File: config.mk
export PLATFORM = ihp-sg13g2
export DESIGN_NAME = mem_wb
export DESIGN_NICKNAME = d
export VERILOG_FILES = /design/src/rtl/mem_wb.sv
export SDC_FILE = /design/constraint.sdc
export NUM_CORES = 1
export LEC_CHECK = 0
export ABC_AREA = 1
export BUFFER_PORTS_ARGS = -buffer_cell sg13g2_buf_1
export CAP_MARGIN = 20
export CELL_PAD_IN_SITES_DETAIL_PLACEMENT = 1
export CELL_PAD_IN_SITES_GLOBAL_PLACEMENT = 1
export CORE_MARGIN = 18
export CORE_UTILIZATION = 30
export CTS_CLUSTER_SIZE = 6
export DETAILED_ROUTE_END_ITERATION = 10
export PLACE_DENSITY_LB_ADDON = 0.1
export SYNTH_ARGS = -nofsm -noshare
export SYNTH_HDL_FRONTEND = slang
export SYNTH_SLANG_ARGS = --single-unit
File: constraint.sdc
create_clock -name clk -period 0.8 [get_ports clk]
set_input_delay 0.08 -clock clk [delete_from_list [all_inputs] [get_ports clk]]
set_output_delay 0.08 -clock clk [all_outputs]
set_load 0.01 [all_outputs]
File: src/rtl/mem_wb.sv
// MEM/WB pipeline register: captures MEM-stage results for the write-back stage,
// with synchronous reset, flush (bubble) and stall (hold), plus the write-back data mux.
module mem_wb #(
    parameter int DATA_W = 32,
    parameter int REG_AW = 3
) (
    input  logic              clk,
    input  logic              rst,
    input  logic              stall,
    input  logic              flush,
    input  logic              MEM_regwrite,
    input  logic              MEM_memtoreg,
    input  logic [DATA_W-1:0] MEM_rdata,
    input  logic [DATA_W-1:0] MEM_out,
    input  logic [REG_AW-1:0] MEM_rd,
    output logic              WB_regwrite,
    output logic              WB_memtoreg,
    output logic [DATA_W-1:0] WB_rdata,
    output logic [DATA_W-1:0] WB_out,
    output logic [REG_AW-1:0] WB_rd,
    output logic [DATA_W-1:0] WB_wdata
);

    // A bubble is all zeros, so regwrite=0 guarantees no register-file write for that slot.
    always_ff @(posedge clk) begin
        if (rst || flush) begin
            WB_regwrite <= 1'b0;
            WB_memtoreg <= 1'b0;
            WB_rdata    <= '0;
            WB_out      <= '0;
            WB_rd       <= '0;
        end else if (!stall) begin
            WB_regwrite <= MEM_regwrite;
            WB_memtoreg <= MEM_memtoreg;
            WB_rdata    <= MEM_rdata;
            WB_out      <= MEM_out;
            WB_rd       <= MEM_rd;
        end
    end

    assign WB_wdata = WB_memtoreg ? WB_rdata : WB_out;

endmodule

* Word level (Yosys, flattened, before mapping)
Index checks and enable logic that the tools add are counted.
Word-level totals: output and inout port bits 101, bits of input ports 73, flip-flop bits (word level) 69
Operators by class: reductions and logical operators 1, muxes and demuxes 1
Operators by type and width (count):
- two-way mux 32 bit | 1
- logical OR 1 bit | 1

* Logic depth before layout (Yosys ltp)
Gate-level depths: netlist of the first run.
depth in word-level cells 1, gate-level depth with buffers 6, mapped depth without buffers 4

* Worst setup path before layout of the first run
OpenSTA, ideal clock, no wires.
path type reg-to-output, start point register WB_memtoreg, end point output WB_wdata[22], stages on the path, launching flop included 5, path buffers 2, data arrival time 0.555 ns, data required time 0.720 ns, setup slack 0.165 ns, path through dfrbpq_1 > buf_4 > buf_2 > nand2_1 > o21ai_1
Between the ends: longest elaborated chain between the ends 1
Ends and longest elaborated chain:
- from (decl) | RTL line 17 | output logic WB_memtoreg,
- from (signal assigned) | RTL line 34 | WB_memtoreg <= MEM_memtoreg;
- two-way mux 32 bit | RTL line 41 | assign WB_wdata = WB_memtoreg ? WB_rdata : WB_out;
- to (decl) | RTL line 21 | output logic [DATA_W-1:0] WB_wdata
No other way between the ends.

* Worst setup path in the final report of the first run
start point register WB_memtoreg, end point output WB_wdata[10]
The elaborated chain is that of the path after synthesis.

==> metrics.csv, run 1 <==
metric,value,unit
Worst setup SP type,flip-flop,
synth warn,1,
Inst Count DP,849,
total iterations of the first detailed-routing run,6,
worst r2r dst,WB_memtoreg$_SDFFE_PP0N_,
hold path startpoint,MEM_out[24],
Slew @ Worst Pin,179,ps
ant diodes,0,
initial antenna violation count,0,
crit path cell chain,buf_8 -> buf_8 -> o21ai_1 -> buf_2,
die width,193,um
Max Cap Viol,0,
Synth Instances,580,
tap cell count,0,
Setup WS post-layout,-215,ps
worst min path class,in2reg,
worst hold slack,14.1,ps
vias in the first global route,4544,
"Slew Viols, Final",0,
top_reg_cell synth,dfrbpq_1,
GPL Wtd Cong,0.563,
Routed Metal4 length,91,um
CP max stage cell,dfrbpq_2,
failing checks,"max-fanout violations, negative setup slack",
syn_area_per_cell,12.8,sq um
DRT Wirelength,19.8,mm
R2R depth,6,
most area-consuming cells after synthesis,"dfrbpq_1 46%, nand2_1 22%, inv_1 10%, nor2b_1 7.2%, o21ai_1 3.9%",
FMAX,985,MHz
CP max FO,6,
final net count,977,
row cnt,41,
# setup viols final,33,
Synth area leader,dfrbpq_1,
Leak Pwr,802,nW
total CTS buffers,17,
first-pass GRT wire length,31.0,mm
Non-Filler Instances,913,
CP dominant cell by count,buf_8,
Synth top area share,45.7,%
drt drc,0,
TritonCTS clock tree,built,
Hold Path End,WB_out[24]$_SDFFE_PP0N_,
relative slew slack,92.9,%
Ports,174,
Root Driver,buf_8,
Max VDD drop,0.0133,V
DRT Metal2 WL,10.8,mm
Commonest cells post-synth,"229 x nand2_1, 138 x inv_1, 69 x dfrbpq_1",
I/O Buffers,173,
Worst Hold Path Cells,4,
post-DR vias/cell,4.44,
ANT nets after route,0,
clock sinks,69,
final hold violation count,0,
initial core utilization,30.5,%
Final HPWL DP,16.0,mm
PD cells,921,nW/um^2
RSZ-0062 raised after global routing,true,
share of cells above drive strength 1,14.7,%
launching point of the worst reg2reg path,WB_memtoreg$_SDFFE_PP0N_,
Placeable Area,24300,sq um
Metal3 wirelength from detailed routing,8.90,mm
Worst-path clk slew,30,ps
Overflow after GRT,0,
Synth Register Bits,69,
Area Growth Syn to Fin,51.7,%
Tmin final,1020,ps
"Arr. time, crit path",940,ps
gr usage total,7.39,%
outcome,"complete, but fails checks",
Die Ht,193,um
post-route clock period utilization,127,%
Setup CP Type,reg2out,
pin count of the biggest net entering global routing,17,
DR top layer,Metal5,
"Req. time, crit path",720,ps
wire per inst,21.7,um
most frequent cell after synthesis,nand2_1,
Max stage delay on crit path,220,ps
initial DRC count,108,
H-tree levels,4,
pins over their fanout limit,1,
via count,4051,
sequential share of the synthesized area,45.7,%
worst skew pair latency,290,ps
CTS Buffer Depth,2,
Setup Skew,0,ps
R2R setup slack,120,ps
Mapped Area,7400,sq um
CP endpoint kind,output port,
number of distinct library cells after synthesis,14,
die area,37300,sq um
-- cells in the final DEF, fill, tap and decap left out --
master / n
nor2_2: 1
nand2_1: 209
buf_16: 23
dfrbpq_2: 1
o21ai_1: 32
nor2b_2: 10
buf_1: 159
nor2b_1: 59
buf_4: 4
tiehi: 69
dfrbpq_1: 68
dlygate4sd3_1: 34
buf_2: 42
inv_8: 1
buf_8: 22
inv_1: 149
nand2_2: 30
-- power by group --
part / switching, W / internal [W]
registers: 0.0000643 / 0.00484
logic: 0.000527 / 0.000595
clock network: 0.00128 / 0.00303
total: 0.00188 / 0.00847
-- cell families (layout without fill, tap and decap cells) --
kind of cell / Yosys count / after routing / share of synthesized area [%]
other: 1 / 69 / 0.0981
flip-flops: 69 / 69 / 45.7
AO/OA/AOI/OAI: 32 / 32 / 3.92
buffers and inverters: 169 / 434 / 17.3
AND/OR/NAND/NOR: 309 / 309 / 33.0
-- state kept, by name, indices dropped and copies added (netlist names) --
name	flops
WB_memtoreg	1
WB_out	32
WB_rd	3
WB_rdata	32
WB_regwrite	1
-- worst max-delay path: cells and delay by family, from the launching register on --
kind	cells	cell delay, ps
buffers and inverters	3	310
DFF	1	220
AOI/OAI and AO/OA	1	110
-- how the worst max path moves through the flow --
stage                              from  cells past startpoint                  endpoint  slack [ps]
2_1_floorplan  WB_memtoreg$_SDFFE_PP0N_                      4              WB_wdata[22]         170
3_3_place_gp                        rst                      6    WB_out[2]$_SDFFE_PP0N_         -20
3_5_place_dp                        rst                      6  WB_rdata[7]$_SDFFE_PP0N_         -50
4_1_cts        WB_memtoreg$_SDFFE_PP0N_                      4               WB_wdata[6]        -240
5_1_grt        WB_memtoreg$_SDFFE_PP0N_                      4               WB_wdata[6]        -300
6_report       WB_memtoreg$_SDFFE_PP0N_                      4              WB_wdata[10]        -220
-- stage by stage --
stage          util (%)  total power, W  setup TNS, ps  instance area (sq um)  setup WS [ps]
6_report           46.3          0.0103          -5990                  11200           -215
5_1_grt            46.3          0.0107          -8380                  11200           -298
4_1_cts            45.6          0.0104          -6550                  11000           -244
3_5_place_dp       39.0         0.00590           -500                   9460          -48.0
3_3_place_gp       39.0         0.00588          -69.1                   9460          -16.2
2_1_floorplan         -         0.00550              0                   7890            165
-- what timing repair did --
| action | in CTS | in global routing |
|---|---|---|
| hold endpoints to repair | 33 | 1 |
| hold buffers | 33 | 1 |
| gates resized for setup | 56 | 15 |
| setup buffers | 1 | 1 |
| endpoints found under the setup margin | 33 | 33 |
| cloned | 0 | 0 |
| pin swaps | 9 | 4 |
-- cell type report --
| type | count | area, sq um |
|---|---|---|
| Clock buffer | 17 | 749 |
| Clock inverter | 11 | 59.9 |
| Fill cell | 1827 | 13000 |
| Inverter | 139 | 769 |
| Multi-Input combinational cell | 341 | 2810 |
| Sequential cell | 69 | 3380 |
| Tie cell | 69 | 501 |
| Timing Repair Buffer | 267 | 2960 |
-- layer usage --
layer | global-route usage, % | vias to the layer above
Metal5 | 0 | -
Metal4 | 0 | 2
Metal3 | 12.0 | 16
Metal2 | 18.2 | 1744
Metal1 | - | 2289
(Power assumes the default switching activity.)
==> run 2: changes to the inputs <==
--- a/config.mk
+++ b/config.mk
@@ -14,6 +14,7 @@
 export CORE_UTILIZATION = 30
 export CTS_CLUSTER_SIZE = 6
 export DETAILED_ROUTE_END_ITERATION = 10
+export GPL_TIMING_DRIVEN = 0
 export PLACE_DENSITY_LB_ADDON = 0.1
 export SYNTH_ARGS = -nofsm -noshare
 export SYNTH_HDL_FRONTEND = slang
==> run 2 against run 1 <==
Effect of this change: cell area is 0.39% higher; critical endpoint is now WB_wdata[19]; largest power group unchanged; critical path type unchanged; clock power hardly changed; final cell count is 0.33% higher; worst setup slack worse by 110 ps; combinational power is 4% higher; register-to-register slack better by 140 ps; critical path depth is 2 higher; the run still ends with max-fanout violations, negative setup slack unresolved.
==> metrics.csv, run 2 (synthesis gave the netlist of run 1 again) <==
metric,value,unit,change
clock sinks,69,,unchanged
FMAX,892,MHz,was 985 MHz
ANT nets after route,0,,unchanged
wire per inst,23.6,um,was 21.7 um
Max VDD drop,0.00837,V,was 0.0133 V
Worst setup SP type,flip-flop,,unchanged
pins over their fanout limit,1,,unchanged
Final HPWL DP,17.4,mm,was 16.0 mm
TritonCTS clock tree,built,,unchanged
post-route clock period utilization,140,%,was 127%
clock network power share,41.7,%,about the same
row cnt,41,,unchanged
Setup CP Type,reg2out,,unchanged
final hold violation count,0,,unchanged
Inst Count DP,848,,was 849
"Slew Viols, Final",0,,unchanged
Area Growth Syn to Fin,52.3,%,was 51.7%
drt drc,0,,unchanged
Die Ht,193,um,unchanged
die area,37300,sq um,unchanged
post-DR vias/cell,4.36,,was 4.44
worst skew pair latency,300,ps,was 290 ps
worst min path class,in2reg,,unchanged
initial core utilization,30.5,%,unchanged
Setup Skew,0,ps,unchanged
CP max stage cell,dfrbpq_2,,unchanged
Max Cap Viol,0,,unchanged
Top Registers,"WB_out: 32 flops, WB_rdata: 32 flops, WB_rd: 3 flops",,unchanged
initial antenna violation count,0,,unchanged
# setup viols final,32,,was 33
gr usage total,8.01,%,was 7.39%
failing checks,"max-fanout violations, negative setup slack",,unchanged
"Arr. time, crit path",1040,ps,was 940 ps
Ports,174,,unchanged
share of cells above drive strength 1,13.3,%,was 14.7%
via count,3991,,was 4051
"most common cell after layout, fill and taps aside",nand2_1,,unchanged
CP endpoint kind,output port,,unchanged
DRT Wirelength,21.6,mm,was 19.8 mm
relative slew slack,91.7,%,was 92.9%
Final Cell Area,11300,sq um,was 11200 sq um
DRT Metal2 WL,12.2,mm,was 10.8 mm
Max stage delay on crit path,190,ps,was 220 ps
Worst-path clk slew,30,ps,about the same
Routed Metal4 length,189,um,was 91 um
crit path cell chain,buf_8 -> buf_16 -> buf_8 -> buf_16 -> o21ai_1 -> buf_2,,was buf_8 -> buf_8 -> o21ai_1 -> buf_2
final net count,980,,was 977
PD cells,923,nW/um^2,was 921 nW/um^2
initial DRC count,127,,was 108
fillcell total,1831,,was 1827
cell internal pwr,0.00848,W,was 0.00847 W
Comb power frac,11.2,%,was 10.9%
GPL Wtd Cong,0.555,,was 0.563
ant diodes,0,,unchanged
H-tree levels,4,,unchanged
Non-Filler Instances,916,,was 913
outcome,"complete, but fails checks",,unchanged
total iterations of the first detailed-routing run,4,,was 6
CP max FO,8,,was 6
Leak Pwr,798,nW,was 802 nW
Setup WS post-layout,-321,ps,was -215 ps
pin count of the biggest net entering global routing,17,,unchanged
Placeable Area,24300,sq um,unchanged
Overflow after GRT,0,,unchanged
"Req. time, crit path",720,ps,about the same
Root Driver,buf_8,,unchanged
sw frac,18.5,%,was 18.1%
I/O Buffers,172,,was 173
post-placement cell area,9350,sq um,was 9460 sq um
Tmin final,1120,ps,was 1020 ps
RSZ-0062 raised after global routing,true,,unchanged
tap cell count,0,,unchanged
first-pass GRT wire length,32.7,mm,was 31.0 mm
total CTS buffers,17,,unchanged
Metal3 wirelength from detailed routing,9.18,mm,was 8.90 mm
Slew @ Worst Pin,208,ps,was 179 ps
part of the power in registers,47.1,%,was 47.4%
most frequent cells in the layout,"222 x nand2_1, 159 x buf_1, 149 x inv_1",,"was 209 x nand2_1, 159 x buf_1, 149 x inv_1"
CTS Buffer Depth,2,,unchanged
die width,193,um,unchanged
P_sw,0.00192,W,was 0.00188 W
vias in the first global route,4593,,was 4544
run 2: cell types whose count changed in the layout (fill, tap and decap cells not counted):
cell | before | now
buf_16 | 23 | 26
buf_2 | 42 | 46
buf_4 | 4 | 1
buf_8 | 22 | 19
dlygate4sd3_1 | 34 | 36
nand2_1 | 209 | 222
nand2_2 | 30 | 17
run 2: cell type report:
type                       count  area, sq um  share of cell area [%]
inverter                     139          769                    6.82
buffer                        30          628                    5.57
sequential                    69         3380                    30.0
clock inverter                11         59.9                   0.531
multi-input combinational    341         2760                    24.5
timing repair buffer         240         2420                    21.5
clock buffer                  17          749                    6.65
tie                           69          501                    4.44
run 2: worst max-delay path: cells and delay by family (launching register included):
family | cells | cell delay [ps]
buffers and inverters | 5 | 440
flip-flops | 1 | 190
AO/OA/AOI/OAI | 1 | 120
run 2: what timing repair did:
| action | CTS | global route |
|---|---|---|
| pin swaps | 22 | 2 |
| hold buffers | 36 | 0 |
| resized for setup | 80 | 7 |
| setup buffers | 4 | 1 |
| endpoints found under the hold margin | 36 | 0 |
| endpoints found under the setup margin | 40 | 41 |
run 2: path summary, 6_finish.rpt:
check                           start                       end  slack (ps)  cells past startpoint
max reg2reg  WB_memtoreg$_SDFFE_PP0N_  WB_memtoreg$_SDFFE_PP0N_         260                      5
max          WB_memtoreg$_SDFFE_PP0N_              WB_wdata[19]        -320                      6
min reg2reg  WB_regwrite$_SDFFE_PP0N_  WB_regwrite$_SDFFE_PP0N_         340                      4
min                       MEM_out[20]   WB_out[20]$_SDFFE_PP0N_          10                      4
run 2: power by group through the flow:
stage,clock network (W),logic (W),registers [W]
floorplan,0,0.000551,0.00495
global placement,0,0.000899,0.00494
detailed placement,0,0.000958,0.00494
CTS,0.00443,0.00118,0.00490
global route,0.00459,0.00130,0.00491
finish,0.00434,0.00116,0.00490
run 2: layer usage:
layer	vias to the layer above	part of all wire, %	GRT usage (%)
Metal3	15	42	12.2
Metal5	-	0	0
Metal2	1695	57	20.6
Metal4	0	0.87	0.120
Metal1	2281	-	-
run 2: per-stage QoR:
step	total power [W]	TNS [ps]	setup slack [ps]	utilization, %	hold WS (ps)
global placement	0.00584	-1090	-74.2	37.7	301
floorplan	0.00550	0	165	-	235
detailed placement	0.00590	-22850	-542	38.5	306
CTS	0.0105	-9680	-339	46.4	0.713
finish	0.0104	-8630	-321	46.5	10.2
global route	0.0108	-10970	-382	46.5	6.43
==> run 3: changes to the inputs <==
--- a/config.mk
+++ b/config.mk
@@ -11,11 +11,13 @@
 export CELL_PAD_IN_SITES_DETAIL_PLACEMENT = 1
 export CELL_PAD_IN_SITES_GLOBAL_PLACEMENT = 1
 export CORE_MARGIN = 18
-export CORE_UTILIZATION = 30
+export CORE_UTILIZATION = 37
 export CTS_CLUSTER_SIZE = 6
 export DETAILED_ROUTE_END_ITERATION = 10
+export GPL_ROUTABILITY_DRIVEN = 0
 export GPL_TIMING_DRIVEN = 0
 export PLACE_DENSITY_LB_ADDON = 0.1
+export RECOVER_POWER = 100
 export SYNTH_ARGS = -nofsm -noshare
 export SYNTH_HDL_FRONTEND = slang
 export SYNTH_SLANG_ARGS = --single-unit
==> run 3 against run 2 <==
Effect of this change: the run still ends with max-fanout violations, negative setup slack unresolved; sequential power hardly changed; cell area is 2.1% lower; power is 0.47% lower; count of clock-buffer cells in the layout stayed put; flip-flop and latch count stayed put; final cell count is 1.1% lower; combinational power is 4% lower; die area is 16% lower; core utilization is 9.5 points higher; global-route usage is 1.1 points higher; highest routed layer unchanged.
==> metrics.csv, run 3 (synthesis gave the netlist of run 1 again) <==
metric,value,unit,change
Final HPWL DP,16.8,mm,was 17.4 mm
Setup CP Type,reg2out,,unchanged
Setup WS post-layout,-354,ps,was -321 ps
post-route clock period utilization,144,%,was 140%
worst skew pair latency,290,ps,was 300 ps
post-DR vias/cell,4.47,,was 4.36
CP Launch Point,WB_memtoreg$_SDFFE_PP0N_,,unchanged
dpl ws,-585,ps,was -542 ps
Worst-path clk slew,30,ps,about the same
Root Driver,buf_8,,unchanged
"Slew Viols, Final",0,,unchanged
ANT nets after route,0,,unchanged
failing checks,"max-fanout violations, negative setup slack",,unchanged
PD cells,938,nW/um^2,was 923 nW/um^2
CP max FO,8,,unchanged
hold path startpoint,MEM_rdata[6],,was MEM_out[20]
Final Cell Area,11000,sq um,was 11300 sq um
register area,3380,sq um,unchanged
Leak Pwr,524,nW,was 798 nW
total CTS buffers,17,,unchanged
Top Registers,"WB_out: 32 flops, WB_rdata: 32 flops, WB_rd: 3 flops",,unchanged
via count,4046,,was 3991
gr usage total,9.13,%,was 8.01%
RSZ-0062 raised after global routing,true,,unchanged
Max Cap Viol,0,,unchanged
initial core utilization,37.5,%,was 30.5%
CTS Buffer Depth,2,,unchanged
relative slew slack,88.8,%,was 91.7%
# setup viols final,50,,was 32
total iterations of the first detailed-routing run,4,,unchanged
Max VDD drop,0.0229,V,was 0.00837 V
post-placement cell area,9350,sq um,unchanged
drt drc,0,,unchanged
Worst setup SP type,flip-flop,,unchanged
pins over their fanout limit,1,,unchanged
"Arr. time, crit path",1070,ps,was 1040 ps
clock sinks,69,,unchanged
Tmin final,1150,ps,was 1120 ps
Placeable Area,19700,sq um,was 24300 sq um
final hold violation count,0,,unchanged
worst min path class,in2reg,,unchanged
row cnt,37,,was 41
vias in the first global route,4332,,was 4593
ant diodes,0,,unchanged
wire per inst,23.1,um,was 23.6 um
outcome,"complete, but fails checks",,unchanged
H-tree levels,4,,unchanged
fillcell total,1478,,was 1831
Die Ht,177,um,was 193 um
die width,177,um,was 193 um
pin count of the biggest net entering global routing,17,,unchanged
die area,31500,sq um,was 37300 sq um
final net count,970,,was 980
launching point of the worst reg2reg path,WB_rdata[15]$_SDFFE_PP0N_,,was WB_memtoreg$_SDFFE_PP0N_
Overflow after GRT,0,,unchanged
tap cell count,0,,unchanged
FMAX,867,MHz,was 892 MHz
"Req. time, crit path",720,ps,about the same
TritonCTS clock tree,built,,unchanged
initial DRC count,109,,was 127
Ports,174,,unchanged
"most common cell after layout, fill and taps aside",nand2_1,,unchanged
DRT Wirelength,20.9,mm,was 21.6 mm
Setup Skew,0,ps,unchanged
Slew @ Worst Pin,280,ps,was 208 ps
Area Growth Syn to Fin,49.2,%,was 52.3%
first-pass GRT wire length,31.6,mm,was 32.7 mm
initial antenna violation count,0,,unchanged
most frequent cells in the layout,"216 x nand2_1, 167 x buf_1, 149 x inv_1",,"was 222 x nand2_1, 159 x buf_1, 149 x inv_1"
CP endpoint kind,output port,,unchanged
share of cells above drive strength 1,13.4,%,was 13.3%
I/O Buffers,172,,unchanged
Multi-input gate area,2780,sq um,was 2760 sq um
-- run 3: changes by cell type in the layout (fill, tap and decap cells not counted), sizes merged --
cell,delta
buf,+2
dlygate4sd3,-12
-- run 3: path summary, 6_finish.rpt --
| path | endpoint | slack (ps) | cells after the start |
|---|---|---|---|
| worst max-delay path | WB_wdata[30] | -350 | 6 |
| worst min-delay path | WB_rdata[6]$_SDFFE_PP0N_ | 10 | 4 |
| worst max register to register | WB_rdata[15]$_SDFFE_PP0N_ | 240 | 4 |
| worst min register to register | WB_rd[0]$_SDFFE_PP0N_ | 340 | 4 |
-- run 3: repair_timing --
action | 4_1_cts | 5_1_grt
pin swaps | 7 | 16
resized for setup | 77 | 12
setup buffers | 3 | 3
hold buffers | 24 | 0
endpoints found under the hold margin | 24 | 0
endpoints found under the setup margin | 40 | 40
-- run 3: stage by stage --
stage | util, % | setup TNS (ps) | hold WS (ps) | total power [W] | std cells
2_1_floorplan | - | 0 | 235 | 0.00550 | 648
3_3_place_gp | 46.3 | -917 | 298 | 0.00582 | 820
3_5_place_dp | 47.4 | -21170 | 305 | 0.00588 | 848
4_1_cts | 55.7 | -10650 | 0.282 | 0.0104 | 903
5_1_grt | 55.9 | -16700 | 6.24 | 0.0107 | 906
6_report | 55.9 | -11680 | 12.9 | 0.0104 | 906
-- run 3: metal layers --
metal   wire length [um]  part of all wire, %  global-route usage, %  vias up
Metal1                 -                    -                      -     2272
Metal3              8640                   41                   13.3       28
Metal5                 0                    0                      0        -
Metal4               196                 0.94                 0.0576        0
Metal2             12100                   58                   24.4     1746
-- run 3: cell type report --
cell class,count,area share [%]
Tie cell,69,4.54
Inverter,139,6.97
Sequential cell,69,30.6
Multi-Input combinational cell,341,25.2
Timing Repair Buffer,230,20.2
Clock inverter,11,0.542
Buffer,30,5.16
Clock buffer,17,6.79
-- run 3: critical path, stage by stage, from the launching register on --
cell and delay, ps:
dfrbpq_2 200, buf_8 80, buf_16 80, buf_16 70, buf_16 70, o21ai_1 140
buf_2 130
-- run 3: power breakdown --
group	internal [W]	total, W	switching, W
clock network	0.00303	0.00435	0.00132
logic	0.000563	0.00111	0.000548
registers	0.00484	0.00490	0.0000570
total	0.00843	0.0104	0.00192
